$ cat src/rtl/wb_stage_nway.sv
// N-lane write-back stage: per-lane load/ALU select, r0 and same-bundle WAW suppression, perf counters.
// One cycle to registered outputs; wb_stall_OUT is combinational and holds the whole bundle while any load waits.
module wb_stage_nway #(
  parameter int LANES       = 2,
  parameter int DATA_W      = 32,
  parameter int REG_AW      = 5,
  parameter int STALL_CNT_W = 16
) (
  input  logic                    CLK,
  input  logic                    RESET,
  input  logic [LANES-1:0]        do_writeback,
  input  logic [LANES-1:0]        MemtoReg,
  input  logic [LANES-1:0]        mem_valid,
  input  logic                    flush,
  input  logic [LANES*DATA_W-1:0] aluResult,
  input  logic [LANES*DATA_W-1:0] Data_input,
  input  logic [LANES*REG_AW-1:0] writeRegister,
  output logic [LANES*DATA_W-1:0] writeData_OUT,
  output logic [LANES*REG_AW-1:0] writeRegister_OUT,
  output logic [LANES-1:0]        do_writeback_OUT,
  output logic                    wb_stall_OUT,
  output logic [31:0]             retired_count_OUT,
  output logic [STALL_CNT_W-1:0]  stall_cycles_OUT
);

  localparam int PC_W = $clog2(LANES + 1);

  logic [LANES*DATA_W-1:0] sel_dat;
  logic [LANES-1:0]        wait_vec;
  logic [LANES-1:0]        commit_vec;
  logic [PC_W-1:0]         commit_cnt;
  logic                    stall;

  logic [LANES*DATA_W-1:0] wdata_q;
  logic [LANES*REG_AW-1:0] wreg_q;
  logic [LANES-1:0]        wen_q;
  logic [31:0]             retired_q;
  logic [STALL_CNT_W-1:0]  stall_q;

  // Younger lanes (higher index) win a destination conflict, so older lanes drop their enable.
  always_comb begin
    sel_dat    = '0;
    wait_vec   = '0;
    commit_vec = '0;
    commit_cnt = '0;
    for (int k = 0; k < LANES; k++) begin
      sel_dat[k*DATA_W +: DATA_W] = MemtoReg[k] ? Data_input[k*DATA_W +: DATA_W]
                                                : aluResult[k*DATA_W +: DATA_W];
      wait_vec[k]   = do_writeback[k] & MemtoReg[k] & ~mem_valid[k];
      commit_vec[k] = do_writeback[k] & (writeRegister[k*REG_AW +: REG_AW] != '0);
      for (int j = k + 1; j < LANES; j++) begin
        if (do_writeback[j] &&
            (writeRegister[j*REG_AW +: REG_AW] == writeRegister[k*REG_AW +: REG_AW]))
          commit_vec[k] = 1'b0;
      end
      commit_cnt = commit_cnt + PC_W'(commit_vec[k]);
    end
  end

  assign stall = |wait_vec;

  always_ff @(posedge CLK or posedge RESET) begin
    if (RESET) begin
      wdata_q   <= '0;
      wreg_q    <= '0;
      wen_q     <= '0;
      retired_q <= '0;
      stall_q   <= '0;
    end else if (flush) begin
      wen_q <= '0;
    end else if (stall) begin
      wen_q <= '0;
      if (stall_q != {STALL_CNT_W{1'b1}})
        stall_q <= stall_q + STALL_CNT_W'(1);
    end else begin
      wdata_q   <= sel_dat;
      wreg_q    <= writeRegister;
      wen_q     <= commit_vec;
      retired_q <= retired_q + 32'(commit_cnt);
    end
  end

  assign writeData_OUT     = wdata_q;
  assign writeRegister_OUT = wreg_q;
  assign do_writeback_OUT  = wen_q;
  assign wb_stall_OUT      = stall;
  assign retired_count_OUT = retired_q;
  assign stall_cycles_OUT  = stall_q;

endmodule
$ cat config.mk
export PLATFORM = asap7
export DESIGN_NAME = wb_stage_nway
export DESIGN_NICKNAME = d
export VERILOG_FILES = /design/src/rtl/wb_stage_nway.sv
export SDC_FILE = /design/constraint.sdc
export NUM_CORES = 1
export LEC_CHECK = 0
export BUFFER_PORTS_ARGS = -buffer_cell BUFx2_ASAP7_75t_R
export CORE_MARGIN = 1.2
export CORE_UTILIZATION = 50
export CORNER = BC
export DETAILED_ROUTE_END_ITERATION = 8
export PLACE_DENSITY = 0.8
export SLEW_MARGIN = 0
export SYNTH_ARGS = -nofsm -noshare
export SYNTH_HDL_FRONTEND = slang
export SYNTH_SLANG_ARGS = --single-unit
$ cat constraint.sdc
# times in ps, capacitances in fF
create_clock -name CLK -period 310 [get_ports CLK]
set_input_delay 15.5 -clock CLK [delete_from_list [all_inputs] [get_ports CLK]]
set_output_delay 15.5 -clock CLK [all_outputs]
set_load 0.5 [all_outputs]
==> summary.txt <==
Crit. Startpoint: retired_count_OUT[0]
CTS buffer count: 17
dpl cells: 1173
Hold Path Stages: 5
final core utilization: 75.8%
Static Leakage: 77.6 nW
CTS sink count: 124
Die W: 16.3 µm
Post-synth top cells: INVx1, DFFASRHQNx1, AND2x2
post-synth top area share: 48.4%
Total GRT Usage: 11.8%
Post-Syn Instances: 706
Critical Path RT: 355 ps
Die Y: 16.3 µm
M4 wire length: 349 µm
Vias: 8702
Main synth FF type: DFFASRHQNx1
reg2reg path depth: 7
filler instances: 848
setup repair after global routing missed its margin: false
pre-CTS setup slack: 29.2 ps
async set-reset flop share out of synthesis: 100%
Worst-Skew Late Latency: 61 ps
r2r startpoint: retired_count_OUT[0]
DR iter-0 viols: 235
clk_skew: 3.75 ps
CTS Buffer Depth: 2
Slew @ Worst Pin: 194 ps
WL M3: 1280 µm
Sw Pwr: 0.575 mW
share of cells above drive strength 1: 56.0%
Final min period: 246 ps
Final Hold Viols: 0
CTS tree: done
Layout Cells excl Fill: 1428
# diodes: 0
Seq/Total Area, Yosys: 48.4%
Die ar.: 267 µm²
GPL Wtd Cong: 0.564
CORE AREA: 191 µm²
DRT Pass-1 Iters: 4
# H-tree levels: 4
Antenna Violating Nets Remaining: 0
peak supply drop: 5510 µV
Max-cap violations: 0
DP HPWL: 1740 µm
Routed WL: 2570 µm
Worst Hold Class: in -> reg
total gr overflow: 0
synthesized area: 97.0 µm²
Setup CP Type: reg -> reg
fmax: 4060 MHz
most frequent cell after synthesis: INVx1
Setup crit end kind: flip-flop
Layout Nets: 1461
WL M2: 780 µm
Setup WS post-layout: 63.5 ps
DR DRC count: 0
r2r endpoint: retired_count_OUT[24]
Synth cell types: 25
syn avg cell area: 0.137 µm²
Hold Path Sink: writeData_OUT[10]
Initial Util: 50.8%
top layer in use: M5
yosys warns: 1
power per standard cell area: 13700 mW/mm²
WL per Instance: 1.80 µm
Internal: 1.41 mW
number of gates resized after cts: 0
clock root buffer: BUFx4
Post-CTS Hold Buffers: 222
outcome: finished, final reports clean
global-route wire length before repair: 4060 µm
area delta synth->final: 49.4%
CP startpoint kind: flip-flop
hold_sp: Data_input[10]
Sequential Power Share: 36.0%
slew margin rel.: 39.2%
Vias per Instance: 6.09
CTS clk-pin slew, worst paths: 12 ps
Post-CTS Setup Inserts: 0
Clk pwr share: 34.9%
crit share post-route: 79.5%
Rows: 51
Worst R2R Setup Slack: 64 ps
crit path DAT: 292 ps
worst-path maximum fanout: 18
largest net degree at the start of global routing: 76
# port buffers: 271
dominant cell type by area after synthesis: DFFASRHQNx1
vias in the first global route: 8499
Synth area leaders: DFFASRHQNx1, OA21x2, AND2x2, NAND2x1, INVx1
sw frac: 29.0%
num ports: 272
flops & latches, synth: 124
combinational share of power: 29.1%
setup_tns: 0 ps
Setup-failing EPs final: 0
Max Slew Vio Count: 0
[cells in the final DEF (no fill, tap or decap), drive strengths merged, types with 3 or more instances in the layout]
cell	Yosys	final
BUF	37	527
INV	131	138
DFFASRHQN	124	124
TIEHI	1	124
AND2	80	80
OA21	78	78
NAND2	67	67
AO21	65	65
XNOR2	33	33
OR3	19	19
OR4	17	17
OR2	15	15
OAI21	13	13
OR5	12	12
XOR2	4	4
NOR2	3	3
[cell families (layout without fill, tap and decap cells)]
logic type | after synthesis | in the layout | share of synthesized area (%)
xor+xnor | 37 | 37 | 6.21
simple gates | 215 | 215 | 20.1
flops | 124 | 124 | 48.4
fa+ha+maj | 1 | 1 | 0.210
buf+inv | 168 | 665 | 8.73
other cells | 1 | 124 | 0.0451
compound gates | 160 | 160 | 16.3
[metal layers]
layer	GRT usage, %	vias up
M7	0	-
M6	0	0
M5	4.33	0
M4	5.60	179
M3	24.6	687
M2	23.1	4538
M1	-	3298
[through the flow]
stage	cell area [µm²]	power [mW]	hold WS (ps)
finish	145	1.98	3.41
global route	145	2.04	1.42
CTS	145	1.98	0.832
detailed placement	123	1.22	39.2
global placement	123	1.22	39.0
floorplan	102	1.04	19.4
[cell type report]
cell class	instances	area [µm²]	area share, %
clock buffers	25	4.74	3.27
clock inverters	7	0.612	0.423
inverters	131	5.76	3.97
multi-input cells	413	41.5	28.7
flip-flops and latches	124	47.0	32.4
well taps	102	2.97	2.05
tie cells	124	5.42	3.74
repair buffers	502	36.9	25.5
[how the worst max path moves through the flow]
stage | slack, ps | cells past startpoint | to
after CTS | 67 | 7 | retired_count_OUT[24]
after global placement | 31 | 10 | retired_count_OUT[24]
after detailed placement | 29 | 10 | retired_count_OUT[24]
after global routing | 58 | 7 | retired_count_OUT[24]
after floorplan | 50 | 12 | retired_count_OUT[25]
final | 64 | 7 | retired_count_OUT[24]
[registers in the layout, indices dropped and copies added (netlist names)]
signal             count
do_writeback_OUT       2
retired_count_OUT     32
stall_cycles_OUT      16
writeData_OUT         64
writeRegister_OUT     10
[power by group through the flow]
stage / clock network [mW] / registers [mW] / logic [mW]
6_report: 0.691 / 0.714 / 0.577
3_3_place_gp: 0 / 0.721 / 0.498
3_5_place_dp: 0 / 0.722 / 0.503
2_1_floorplan: 0 / 0.717 / 0.328
5_1_grt: 0.715 / 0.720 / 0.607
4_1_cts: 0.695 / 0.713 / 0.572
[critical path, stage by stage (launching register included)]
cell and delay, ps:
DFFASRHQNx1 38, INVx1 16, FAx1 27, OR3x1 26, OR3x1 24, OR2x2 36, OR5x1 38, XNOR2x2 21
Note: power is estimated with default switching activity, not from simulation.
